==> src/rtl/ch_sram_sequencer.sv <==
`default_nettype none
// ============================================================================
// Module      : ch_sram_sequencer
// Description : Sequencer that sits downstream of the checkerboard pattern
//               counter. It turns each pattern word {data_bit, write_flag,
//               addr} into registered SRAM strobes, follows every read
//               through a compare pipeline, and checks the returned data
//               against the expanded checkerboard word. It owns the counter's
//               clear/enable and the run FSM
//               (IDLE -> CLEAR -> RUN -> DRAIN -> DONE).
// Revision    : 1.0 - initial release
// ----------------------------------------------------------------------------
// Ports
//   clk             in   system clock, every flop on the rising edge
//   rst_n           in   asynchronous active-low reset
//   start           in   one-cycle run request, honoured in IDLE or DONE
//   pat_in          in   counter word: [A+1]=data_bit, [A]=write_flag,
//                        [A-1:0]=addr
//   pat_cout        in   counter overflow, every operation has been issued
//   cnt_rst         out  synchronous clear to the pattern counter
//   cnt_en          out  count enable to the pattern counter
//   sram_cs         out  SRAM chip select (registered)
//   sram_we         out  SRAM write enable (registered)
//   sram_addr       out  SRAM address (registered)
//   sram_wdata      out  SRAM write data (registered)
//   sram_rdata      in   SRAM read data, RD_LATENCY cycles after the read
//   busy            out  high in CLEAR, RUN and DRAIN
//   done            out  high in DONE, held until the next start
//   fail            out  sticky mismatch flag for the current run
//   err_count       out  number of mismatching reads, saturating
//   first_fail_addr out  address of the first mismatch, 0 if none
// ============================================================================
module ch_sram_sequencer #(
    parameter int ADDR_WIDTH    = 8,
    parameter int DATA_WIDTH    = 4,
    parameter int RD_LATENCY    = 1,
    parameter int ERR_CNT_WIDTH = 10
) (
    input  logic                     clk,
    input  logic                     rst_n,
    input  logic                     start,
    input  logic [ADDR_WIDTH+1:0]    pat_in,
    input  logic                     pat_cout,
    output logic                     cnt_rst,
    output logic                     cnt_en,
    output logic                     sram_cs,
    output logic                     sram_we,
    output logic [ADDR_WIDTH-1:0]    sram_addr,
    output logic [DATA_WIDTH-1:0]    sram_wdata,
    input  logic [DATA_WIDTH-1:0]    sram_rdata,
    output logic                     busy,
    output logic                     done,
    output logic                     fail,
    output logic [ERR_CNT_WIDTH-1:0] err_count,
    output logic [ADDR_WIDTH-1:0]    first_fail_addr
);

    // One stage for the SRAM output register plus RD_LATENCY stages of
    // SRAM access time: the last stage lines up with sram_rdata.
    localparam int PIPE_DEPTH   = RD_LATENCY + 1;
    // DRAIN must outlast the pipeline so the final read is compared
    // before DONE freezes the results.
    localparam int DRAIN_CYCLES = RD_LATENCY + 1;
    localparam int DRAIN_W      = $clog2(DRAIN_CYCLES + 1);
    localparam logic [DRAIN_W-1:0]       DRAIN_LAST = DRAIN_W'(DRAIN_CYCLES - 1);
    localparam logic [ERR_CNT_WIDTH-1:0] ERR_MAX    = '1;
    localparam logic [ERR_CNT_WIDTH-1:0] ERR_ONE    = ERR_CNT_WIDTH'(1);

    typedef enum logic [2:0] {
        ST_IDLE  = 3'd0,
        ST_CLEAR = 3'd1,
        ST_RUN   = 3'd2,
        ST_DRAIN = 3'd3,
        ST_DONE  = 3'd4
    } state_t;

    // ------------------------------------------------------------------
    // State and registers
    // ------------------------------------------------------------------
    state_t                    state_q, state_d;
    logic [DRAIN_W-1:0]        drain_cnt_q, drain_cnt_d;

    logic                      sram_cs_q, sram_cs_d;
    logic                      sram_we_q, sram_we_d;
    logic [ADDR_WIDTH-1:0]     sram_addr_q, sram_addr_d;
    logic [DATA_WIDTH-1:0]     sram_wdata_q, sram_wdata_d;

    logic [PIPE_DEPTH-1:0]                 pipe_vld_q, pipe_vld_d;
    logic [PIPE_DEPTH-1:0][ADDR_WIDTH-1:0] pipe_addr_q, pipe_addr_d;
    logic [PIPE_DEPTH-1:0][DATA_WIDTH-1:0] pipe_exp_q, pipe_exp_d;

    logic                      fail_q, fail_d;
    logic [ERR_CNT_WIDTH-1:0]  err_cnt_q, err_cnt_d;
    logic [ADDR_WIDTH-1:0]     ffa_q, ffa_d;

    // ------------------------------------------------------------------
    // Pattern word decode and checkerboard expansion
    // ------------------------------------------------------------------
    logic                  pat_data_bit;
    logic                  pat_write;
    logic [ADDR_WIDTH-1:0] pat_addr;
    logic [DATA_WIDTH-1:0] exp_word;

    assign pat_data_bit = pat_in[ADDR_WIDTH+1];
    assign pat_write    = pat_in[ADDR_WIDTH];
    assign pat_addr     = pat_in[ADDR_WIDTH-1:0];

    // Odd bit positions carry the inverse of data_bit, giving alternating
    // columns (data_bit=0 -> ...1010, data_bit=1 -> ...0101).
    always_comb begin
        exp_word = '0;
        for (int i = 0; i < DATA_WIDTH; i++) begin
            exp_word[i] = pat_data_bit ^ i[0];
        end
    end

    // ------------------------------------------------------------------
    // Run FSM: next state and control outputs
    // ------------------------------------------------------------------
    logic issue;          // an operation is taken from the counter this cycle
    logic clear_results;  // wipe fail/err_count/first_fail_addr

    always_comb begin
        state_d       = state_q;
        drain_cnt_d   = drain_cnt_q;
        cnt_rst       = 1'b0;
        cnt_en        = 1'b0;
        busy          = 1'b0;
        done          = 1'b0;
        issue         = 1'b0;
        clear_results = 1'b0;

        case (state_q)
            ST_IDLE: begin
                if (start) begin
                    state_d = ST_CLEAR;
                end
            end

            ST_CLEAR: begin
                busy          = 1'b1;
                cnt_rst       = 1'b1;
                clear_results = 1'b1;
                state_d       = ST_RUN;
            end

            ST_RUN: begin
                busy = 1'b1;
                // An overflowed counter carries no valid operation, so the
                // overflow cycle neither issues nor advances the counter.
                if (pat_cout) begin
                    drain_cnt_d = DRAIN_LAST;
                    state_d     = ST_DRAIN;
                end else begin
                    cnt_en = 1'b1;
                    issue  = 1'b1;
                end
            end

            ST_DRAIN: begin
                busy = 1'b1;
                if (drain_cnt_q == '0) begin
                    state_d = ST_DONE;
                end else begin
                    drain_cnt_d = drain_cnt_q - 1'b1;
                end
            end

            ST_DONE: begin
                done = 1'b1;
                if (start) begin
                    state_d = ST_CLEAR;
                end
            end

            default: begin
                state_d = ST_IDLE;
            end
        endcase
    end

    // ------------------------------------------------------------------
    // SRAM strobes, compare pipeline and result accumulation
    // ------------------------------------------------------------------
    logic chk_vld;
    logic mismatch;

    assign chk_vld  = pipe_vld_q[PIPE_DEPTH-1];
    assign mismatch = chk_vld && (sram_rdata != pipe_exp_q[PIPE_DEPTH-1]);

    always_comb begin
        // Chip select and write enable are only meaningful on issue cycles;
        // address and data hold their last value to avoid needless toggling.
        sram_cs_d    = issue;
        sram_we_d    = issue & pat_write;
        sram_addr_d  = issue ? pat_addr : sram_addr_q;
        sram_wdata_d = issue ? exp_word : sram_wdata_q;

        // Writes enter the pipeline with valid=0 so that stage alignment
        // is purely positional.
        pipe_vld_d     = '0;
        pipe_addr_d    = '0;
        pipe_exp_d     = '0;
        pipe_vld_d[0]  = issue & ~pat_write;
        pipe_addr_d[0] = pat_addr;
        pipe_exp_d[0]  = exp_word;
        for (int k = 1; k < PIPE_DEPTH; k++) begin
            pipe_vld_d[k]  = pipe_vld_q[k-1];
            pipe_addr_d[k] = pipe_addr_q[k-1];
            pipe_exp_d[k]  = pipe_exp_q[k-1];
        end

        fail_d    = fail_q;
        err_cnt_d = err_cnt_q;
        ffa_d     = ffa_q;
        if (clear_results) begin
            fail_d    = 1'b0;
            err_cnt_d = '0;
            ffa_d     = '0;
        end else if (mismatch) begin
            fail_d = 1'b1;
            if (err_cnt_q != ERR_MAX) begin
                err_cnt_d = err_cnt_q + ERR_ONE;
            end
            // fail_q still low means this is the first mismatch of the run.
            if (!fail_q) begin
                ffa_d = pipe_addr_q[PIPE_DEPTH-1];
            end
        end
    end

    // ------------------------------------------------------------------
    // Registers
    // ------------------------------------------------------------------
    always_ff @(posedge clk or negedge rst_n) begin
        if (!rst_n) begin
            state_q      <= ST_IDLE;
            drain_cnt_q  <= '0;
            sram_cs_q    <= 1'b0;
            sram_we_q    <= 1'b0;
            sram_addr_q  <= '0;
            sram_wdata_q <= '0;
            pipe_vld_q   <= '0;
            pipe_addr_q  <= '0;
            pipe_exp_q   <= '0;
            fail_q       <= 1'b0;
            err_cnt_q    <= '0;
            ffa_q        <= '0;
        end else begin
            state_q      <= state_d;
            drain_cnt_q  <= drain_cnt_d;
            sram_cs_q    <= sram_cs_d;
            sram_we_q    <= sram_we_d;
            sram_addr_q  <= sram_addr_d;
            sram_wdata_q <= sram_wdata_d;
            pipe_vld_q   <= pipe_vld_d;
            pipe_addr_q  <= pipe_addr_d;
            pipe_exp_q   <= pipe_exp_d;
            fail_q       <= fail_d;
            err_cnt_q    <= err_cnt_d;
            ffa_q        <= ffa_d;
        end
    end

    assign sram_cs         = sram_cs_q;
    assign sram_we         = sram_we_q;
    assign sram_addr       = sram_addr_q;
    assign sram_wdata      = sram_wdata_q;
    assign fail            = fail_q;
    assign err_count       = err_cnt_q;
    assign first_fail_addr = ffa_q;

endmodule
`default_nettype wire

==> config.mk <==
export PLATFORM = ihp-sg13g2
export DESIGN_NAME = ch_sram_sequencer
export DESIGN_NICKNAME = d
export VERILOG_FILES = /design/src/rtl/ch_sram_sequencer.sv
export SDC_FILE = /design/constraint.sdc
export NUM_CORES = 1
export LEC_CHECK = 0
export BUFFER_PORTS_ARGS = -buffer_cell sg13g2_buf_4
export CORE_MARGIN = 25
export CORE_UTILIZATION = 50
export CTS_CLUSTER_SIZE = 7
export DETAILED_ROUTE_END_ITERATION = 8
export HOLD_SLACK_MARGIN = 0.06
export PLACE_DENSITY_LB_ADDON = 0.15
export SLEW_MARGIN = 30
export SYNTH_ARGS = -nofsm -noshare
export SYNTH_HDL_FRONTEND = slang
export SYNTH_SLANG_ARGS = --single-unit
==> constraint.sdc <==
create_clock -name clk -period 2.8 [get_ports clk]
set_clock_uncertainty 0.05 [all_clocks]
set_input_delay 0.84 -clock clk [delete_from_list [all_inputs] [get_ports clk]]
set_output_delay 0.84 -clock clk [all_outputs]
set_load 0.02 [all_outputs]
* Yosys cells after proc, flatten, opt, wreduce, memory -nomap -nowiden
Index checks and enable logic that the tools add are counted.
** Cells by class
- Add/subtract/negate cells :: 2
- Equal/unequal tests :: 11
- Multiplexer cells :: 20
- Bitwise logic cells :: 4
- Reductions and logical operators :: 12
** Operator list (count)
- two-way mux 10 bit :: 3
- two-way mux 8 bit :: 3
- case mux 3 bit (4 select lines) :: 1
- adder 10 x 1 -> 10 bit (second input constant) :: 1
- != test 10 bit (second input constant) :: 1
- two-way mux 3 bit :: 3
- != test 2 bit (second input constant) :: 4
- two-way mux 1 bit :: 7
- equality test 3 x 2 -> 1 bit (second input constant) :: 2
- AND reduction 3 bit :: 2
- nonzero test 2 bit :: 3
- two-way mux 2 bit :: 2
- != test 4 bit :: 1
- case mux 2 bit (2 select lines) :: 1
- AND reduction 2 bit :: 2
- equality test 3 x 1 -> 1 bit (second input constant) :: 1
- equality test 3 bit (second input constant) :: 1
- zero test 3 bit :: 1
- OR reduction 3 bit :: 1
- AND 1 bit :: 2
- zero test 2 bit :: 1
- != test 2 x 1 -> 1 bit (second input constant) :: 1
- NOT 1 bit :: 2
- OR reduction 2 bit :: 1
- 2 further kinds :: 2
** Word-level totals
- Bits in registers :: 64
- Input bits :: 18
- Output and inout port bits :: 37
- Word-level logic and storage cells :: 63

* Depth between registers and ports, before layout
Gate-level depths: netlist of run 1.
- Word-level depth :: 4
- Gate-level depth with buffers :: 6
- Gate-level depth less buffers :: 4

* Worst setup path before layout of run 1
OpenSTA, ideal clock, no wires.
- Path kind :: in2out
- Start point :: input pat_cout
- End point :: output cnt_en
- Arrival :: 1.141 ns
- Required time :: 1.910 ns
- Path slack :: 0.769 ns
- Stages :: 3
- Buffers on the path :: 0
- Cell sequence :: nor2_1 nand2_2 inv_1
** On the way
- Cells in the longest elaborated chain, start to end :: 2
** RTL lines
- start: declaration :: line 43 : input logic pat_cout,
- two-way mux 1 bit :: line 151 : if (pat_cout) begin
- two-way mux 1 bit :: line 133 : case (state_q)
- end: declaration :: line 45 : output logic cnt_en,
No other way between the ends.

* Worst setup path in the final report of run 1
Ends and elaborated chain as after synthesis.

==> results of run 1 <==
==> layer usage <==
layer / track usage / wire [um] / vias to the layer above
Metal5: 0 / 0 / -
Metal1: - / - / 895
Metal3: 0.08066 / 3080 / 14
Metal4: 0 / 81 / 0
Metal2: 0.1349 / 3987 / 718
==> kinds of logic after synthesis <==
family	count (synthesis)
AND/OR/NAND/NOR	63
flip-flops	58
AO/OA/AOI/OAI	39
buffers and inverters	22
multiplexers	12
==> flip-flops by register name, indices dropped and copies added (netlist names) <==
register         flops
pipe_addr_q          8
err_count           10
pipe_vld_q           2
pipe_exp_q           2
sram_addr            8
sram_wdata           2
pipe_addr_d          8
state_q              3
first_fail_addr      8
sram_cs              1
pipe_exp_d           2
sram_we              1
fail                 1
drain_cnt_q          2
==> power breakdown <==
| part | internal (mW) | total [mW] | switching (mW) |
|---|---|---|---|
| logic | 0.263 | 0.539 | 0.276 |
| clock network | 0.436 | 0.670 | 0.234 |
| registers | 1.34 | 1.41 | 0.0699 |
==> cell usage after synthesis (all sizes together) <==
master	number
nand3b	9
or3	5
nor2b	5
dfrbpq	58
a22oi	2
inv	13
nor4	1
and4	3
nor3	5
a21oi	17
nand3	4
nand4	4
buf	9
or2	1
and3	1
nand2	11
a221oi	2
or4	1
and2	2
o21ai	18
nor2	9
mux2	12
nand2b	2
==> stage by stage <==
| step | hold slack [ns] | power [mW] | instances |
|---|---|---|---|
| 2_1_floorplan | 0.1336 | 1.694 | 194 |
| 4_1_cts | 0.1426 | 2.650 | 278 |
| 3_5_place_dp | 0.1342 | 1.975 | 255 |
| 6_report | 0.1421 | 2.622 | 278 |
| 3_3_place_gp | 0.1340 | 1.959 | 255 |
| 5_1_grt | 0.1480 | 2.736 | 278 |
==> worst max path at each step <==
stage / from / end / slack (ns) / cells after the start
detailed placement: pat_cout / cnt_en / 0.57 / 5
finish: pat_cout / cnt_en / 0.57 / 5
CTS: pat_cout / cnt_en / 0.56 / 5
global placement: pat_cout / cnt_en / 0.59 / 5
floorplan: pat_cout / cnt_en / 0.77 / 3
global route: pat_cout / cnt_en / 0.51 / 5
==> layout make-up <==
cell class / count / area, um^2
flip-flops and latches: 58 / 2841
fillers: 348 / 2439
multi-input cells: 114 / 1212
repair buffers: 70 / 899.9
clock buffers: 17 / 391.9
inverters: 13 / 70.76
clock inverters: 6 / 32.66
==> placed cells by master (no fill, tap or decap), drive strengths merged <==
cell,n
a21oi,17
a221oi,2
a22oi,2
and2,2
and3,1
and4,3
buf,87
dfrbpq,58
inv,19
mux2,12
nand2,11
nand2b,2
nand3,4
nand3b,9
nand4,4
nor2,9
nor2b,5
nor3,5
nor4,1
o21ai,18
or2,1
or3,5
or4,1
==> impl_metrics.tcl, run 1 <==
set metrics [dict create \
    status "complete, but fails checks" \
    violations "fanout limit" \
    grtUsageTotal 0.05232 \
    drt_wl_total_um 7149 \
    syn-num-nets 212 \
    worstSetupPathType "in -> out" \
    crit_path_cell_trace "buf_4 > nor2_1 > nand2_2 > inv_1 > buf_4" \
    startpoint_type "input pin" \
    dr.pass1.iters 4 \
    setup-violations-final 0 \
    post_drt_wl_per_cell_um 25.72 \
    crit_fanout 7 \
    antenna_found_initial 0 \
    synthCells 194 \
    rsz0062_at_grt "no" \
    synth-xor-area-share 0 \
    layout-drive-gt1-share 0.2626 \
    r2r_end "err_count[8]" \
    crit_path_frequent_cell "buf_4" \
    yosysWarnings 1 \
    layout.nets 292 \
    grt-ovfl-total 0 \
    holdPathEnd "pipe_addr_q[12]" \
    critPathBufInv 3 \
    hold_violations 0 \
    period_share 0.7980 \
    grt_first_pass_wirelength_um 11030 \
    syn_to_final_growth_pct 29.78 \
    synth_area_um2 4199 \
    ant_nets 0 \
    drt_iter0_drc 130 \
    relSlewSlack 0.8065 \
    peakVddDrop_uv 2891 \
    grt_max_degree 17 \
    holdPathStages 0 \
    synth_area_per_cell_um2 21.64 \
    cts_tree "built" \
    cts-resized-gates 0 \
    clock_latency_ns 0.33 \
    rr_worst_depth 5 \
    route.vias.total 1627 \
    place_ws_ns 0.5687 \
    grt_pass1_vias 1739 \
    finalWeightedCongestion 0.5487 \
    drv_fanout 1 \
    clock-sinks 58 \
    clkSlewWorstSetupHoldPaths_ns 0.03 \
    cts_root_buf "buf_4" \
    io_pins 55 \
    hold_buffers 0 \
    die_area_um2 20060 \
    cp-end-kind "output pin" \
    synthTopCellsByArea "dfrbpq_1, mux2_1, o21ai_1" \
    fmax_ghz 0.4475 \
    r2r_slack_ns 1.47 \
    max_cap_viol_count 0 \
    fin_area_um2 5449 \
    synth_top_area_frac 0.6768 \
    synth-simple-area-share 0.1491 \
    crit_family "buffers and inverters" \
    hp-start "pipe_addr_d[12]" \
    core_um2 7887 \
    row_count 23 \
    cts_inserted_buffers 17 \
    synth_seq_area_share 0.6768 \
    crit_slowest_cell "nand2_2" \
    post-dp-hpwl_um 5490 \
    synth_comb_area_leader "simple AND/OR/NAND/NOR gates" \
    placed_area_um2 5024 \
    final_max_slew_viol_count 0 \
    taps 0 \
    fin_crit_ns 2.234 \
    synth_compound_area_frac 0.08771 \
    cts_setup_buffers 0 \
    post-route-drc-count 0 \
    fin_setup_tns_ns 0 \
    crit_arrival_ns 1.34 \
    synth_mux_area_frac 0.05186 \
    fin_util 0.6908 \
    power.leakage_nw 197.6 \
    die_h_um 141.6 \
    fin_ws_ns 0.5655 \
    vias_per_cell 5.853 \
    cts_max_level 4 \
    reg2reg_from "state_q[0]" \
    io_buffers 54 \
    worstMarginPinSlew_ns 0.4852 \
    diodes 0 \
    initial_core_util 0.5323 \
    die_x_um 141.6 \
    ys_types 26 \
    synth_top_area_cell "dfrbpq_1" \
    powerDensity_nw_per_um2 481.3 \
    hp-class "reg -> reg" \
    required_ns 1.91 \
    cts_buffer_depth 2 \
    yosys_register_bits 58 \
    max_stage_delay_ns 0.14 \
]
No activity file was read; power rests on OpenSTA's default activity.
==> run 2: changes to the inputs <==
CORE_UTILIZATION = 48   (was 50)
clock period = 1.95 ns   (was 2.8 ns; I/O delays follow)
==> impl_metrics.tcl, run 2 (synthesis gave the netlist of run 1 again) <==
set metrics [dict create \
    cts_max_level 4 \
    fin_area_um2 5487 \
    post-dp-hpwl_um 5769 \
    final_common_cell "dfrbpq_1" \
    grt_first_pass_wirelength_um 11480 \
    syn_to_final_growth_pct 30.68 \
    powerDensity_nw_per_um2 686.3 \
    post_drt_wl_per_cell_um 25.46 \
    hold_buffers 0 \
    worstMarginPinSlew_ns 0.2989 \
    fin_setup_tns_ns 0 \
    dr.pass1.iters 4 \
    io_buffers 54 \
    relSlewSlack 0.8808 \
    wl_metal3_um 3148 \
    post-route-drc-count 0 \
    r2r_end "sram_addr[6]" \
    fin_ws_ns 0.2633 \
    rsz0062_at_grt "no" \
    vias_per_cell 5.647 \
    clock-sinks 58 \
    initial_core_util 0.4996 \
    grtUsageTotal 0.05223 \
    fill_cells 420 \
    regArea_um2 2841 \
    die_x_um 143.5 \
    hold_violations 0 \
    die_h_um 143.5 \
    max_stage_delay_ns 0.25 \
    crit_family "simple AND/OR/NAND/NOR gates" \
    placed_area_um2 5062 \
    cts_tree "built" \
    power.leakage_nw 222.4 \
    crit_path_cell_trace "nor2b_1 > nand2_2 > inv_1 > buf_4" \
    setup-violations-final 0 \
    drt_iter0_drc 133 \
    cts-resized-gates 0 \
    cts_buffer_depth 2 \
    critPathBufInv 2 \
    finalWeightedCongestion 0.5038 \
    antenna_found_initial 0 \
    layout-drive-gt1-share 0.2615 \
    mostFrequentLayoutCells "dfrbpq_1, buf_4, buf_1" \
    row_count 24 \
    cts_setup_buffers 0 \
    io_pins 55 \
    grt_pass1_vias 1700 \
    drt_wl_total_um 7206 \
    wl_metal2_um 3962 \
    ant_nets 0 \
    hp-class "reg -> reg" \
    period_share 0.8650 \
    r2r_slack_ns 0.71 \
    hp-start "pipe_addr_d[15]" \
    clock_latency_ns 0.32 \
    die_area_um2 20600 \
    holdPathStages 0 \
    largest_reg_flops 10 \
    fin_crit_ns 1.687 \
    crit_slowest_cell "nor2b_1" \
    rr_worst_depth 5 \
    diodes 0 \
    layout.nets 297 \
    holdPathEnd "pipe_addr_q[15]" \
    crit_arrival_ns 1.05 \
    violations "fanout limit" \
    clkSlewWorstSetupHoldPaths_ns 0.03 \
    grt-ovfl-total 0 \
    worstSetupPathType "reg -> out" \
    reg2reg_from "state_q[1]" \
    route.vias.total 1598 \
    place_ws_ns 0.3168 \
    status "complete, but fails checks" \
    core_um2 8404 \
    max_cap_viol_count 0 \
    startpoint_type "register" \
    cts_root_buf "buf_4" \
    cts_inserted_buffers 17 \
    fmax_ghz 0.5929 \
    grt_max_degree 17 \
    final_max_slew_viol_count 0 \
    required_ns 1.31 \
    cp-end-kind "output pin" \
    wl_metal4_um 94 \
    crit_fanout 5 \
    peakVddDrop_uv 4069 \
    totalPowerFinal_mw 3.765 \
    multi_input_area_um2 1212 \
    drv_fanout 1 \
    taps 0 \
]
==> run 2: stage by stage <==
step | utilization | hold slack [ns] | std cells
final | 0.6529 | 0.1428 | 283
after global placement | 0.6023 | 0.1339 | 260
after global routing | 0.6529 | 0.1502 | 283
after CTS | 0.6529 | 0.1443 | 283
after detailed placement | 0.6023 | 0.1342 | 260
after floorplan | - | 0.1336 | 194
==> run 2: worst max-delay path by stage <==
stage	start	slack [ns]	end	cells after the start
after detailed placement	sram_rdata[2]	0.32	err_count[8]	6
final	state_q[1]	0.26	cnt_en	4
after CTS	state_q[1]	0.27	cnt_en	4
after floorplan	pat_cout	0.43	cnt_en	3
after global routing	state_q[1]	0.18	cnt_en	4
after global placement	sram_rdata[2]	0.33	err_count[8]	6
==> run 2: worst reg2reg max path, stage delays in order, from the launching register on <==
cell and delay (ns):
dfrbpq_1 0.21, nor2b_1 0.25, nand2_2 0.09, buf_1 0.16, buf_1 0.19, mux2_1 0.17
==> run 2: cell type report <==
class	count	area share
Clock inverter	6	0.005952
Timing Repair Buffer	75	0.1710
Clock buffer	17	0.07143
Inverter	13	0.01290
Sequential cell	58	0.5179
Multi-Input combinational cell	114	0.2209
==> run 2: power breakdown <==
group,internal (mW),switching [mW]
clock,0.624,0.327
combinational,0.383,0.400
sequential,1.93,0.103
total,2.94,0.829
==> run 2: per-layer routing <==
layer | part of all wire | vias to the layer above | global-route usage
Metal1 | - | 897 | -
Metal3 | 0.44 | 17 | 0.08067
Metal5 | 0 | - | 0
Metal2 | 0.55 | 684 | 0.1347
Metal4 | 0.013 | 0 | 0
==> run 3: changes to the inputs <==
PLACE_DENSITY = 0.82   (was default)
PLACE_DENSITY_LB_ADDON = default   (was 0.15)
==> impl_metrics.tcl, run 3 (synthesis gave the netlist of run 1 again) <==
set metrics [dict create \
    status "complete, but fails checks" \
    cts_root_buf "buf_4" \
    grt-ovfl-total 0 \
    io_pins 55 \
    cts-resized-gates 0 \
    finalWeightedCongestion 0.5201 \
    cts_buffer_depth 2 \
    route.vias.total 1676 \
    power.leakage_nw 228.8 \
    grt_first_pass_wirelength_um 11840 \
    worstMarginPinSlew_ns 0.3221 \
    crit_arrival_ns 1.07 \
    fin_ws_ns 0.2415 \
    clock-sinks 58 \
    drt_iter0_drc 131 \
    antenna_found_initial 0 \
    post_drt_wl_per_cell_um 26.83 \
    mostFrequentLayoutCells "dfrbpq_1, buf_4, inv_1, buf_1, o21ai_1" \
    hold_buffers 0 \
    drt_wl_total_um 7621 \
    holdPathStages 0 \
    cts_setup_buffers 0 \
    final_max_slew_viol_count 0 \
    die_x_um 143.5 \
    hp-class "reg -> reg" \
    worstSetupPathType "reg -> out" \
    fmax_ghz 0.5853 \
    crit_fanout 5 \
    grt_pass1_vias 1779 \
    rsz0062_at_grt "no" \
    fin_setup_tns_ns 0 \
    required_ns 1.31 \
    post-route-drc-count 0 \
    relSlewSlack 0.8715 \
    post-dp-hpwl_um 5931 \
    clock_latency_ns 0.32 \
    cts_tree "built" \
    powerDensity_nw_per_um2 685.3 \
    startpoint_type "register" \
    taps 0 \
    max_cap_viol_count 0 \
    final_common_cell "dfrbpq_1" \
    grtUsageTotal 0.05518 \
    grt_max_degree 17 \
    vias_per_cell 5.901 \
    fin_crit_ns 1.709 \
    syn_to_final_growth_pct 31.29 \
    cts_inserted_buffers 17 \
    layout.nets 298 \
    row_count 24 \
    violations "fanout limit" \
    dr.pass1.iters 4 \
    largest_reg_flops 10 \
    period_share 0.8762 \
    die_h_um 143.5 \
    place_ws_ns 0.3203 \
    peakVddDrop_uv 3895 \
    core_um2 8404 \
    die_area_um2 20600 \
    io_buffers 54 \
    fill_cells 384 \
    initial_core_util 0.4996 \
    diodes 0 \
    hold_violations 0 \
    cts_max_level 4 \
    rr_worst_depth 6 \
    clkSlewWorstSetupHoldPaths_ns 0.03 \
    ant_nets 0 \
    setup-violations-final 0 \
    drv_fanout 1 \
    layout-drive-gt1-share 0.2676 \
    cp-end-kind "output pin" \
]
## run 3: area by class of cell
type	instances	area, um^2	area share
clock buffer	17	391.9	0.07110
clock inverter	6	32.66	0.005925
inverter	13	70.76	0.01284
multi-input combinational	114	1212	0.2199
sequential	58	2841	0.5155
timing repair buffer	76	963.4	0.1748
## run 3: path summary, 6_finish.rpt
check	to	start	slack (ns)
max in group asynchronous	pipe_vld_q[0]	rst_n	0.97
hold reg to reg	pipe_exp_q[6]	pipe_exp_d[6]	0.14
min in group asynchronous	pipe_addr_d[12]	rst_n	0.41
hold / removal	pipe_exp_q[6]	pipe_exp_d[6]	0.14
setup / recovery	cnt_en	state_q[1]	0.24
setup reg to reg	err_count[4]	state_q[0]	0.70
## run 3: metrics by stage
stage | std cells | util | total power [mW] | hold WS [ns] | cell area, um^2
3_3_place_gp | 261 | 0.6054 | 2.818 | 0.1338 | 5088
3_5_place_dp | 261 | 0.6054 | 2.853 | 0.1342 | 5088
6_report | 284 | 0.6559 | 3.778 | 0.1421 | 5512
5_1_grt | 284 | 0.6559 | 3.953 | 0.1476 | 5512
4_1_cts | 284 | 0.6559 | 3.819 | 0.1445 | 5512
2_1_floorplan | 194 | - | 2.433 | 0.1336 | 4199
## run 3: worst max-delay path, cell delays in order (launching register included)
cell and delay [ns]:
dfrbpq_1 0.22, nor2b_1 0.26, nand2_2 0.09, inv_1 0.07, buf_4 0.11
## run 3: power breakdown
part	switching, mW	internal [mW]
Sequential	0.104	1.93
Combinational	0.409	0.384
Clock	0.326	0.625
## run 3: metal layers
layer   share of wire  vias up  wire, um  GRT usage
Metal5              0        -         0          0
Metal4          0.017        0       128          0
Metal3           0.44       22      3317    0.08295
Metal2           0.55      749      4174     0.1453
Metal1              -      905         -          -
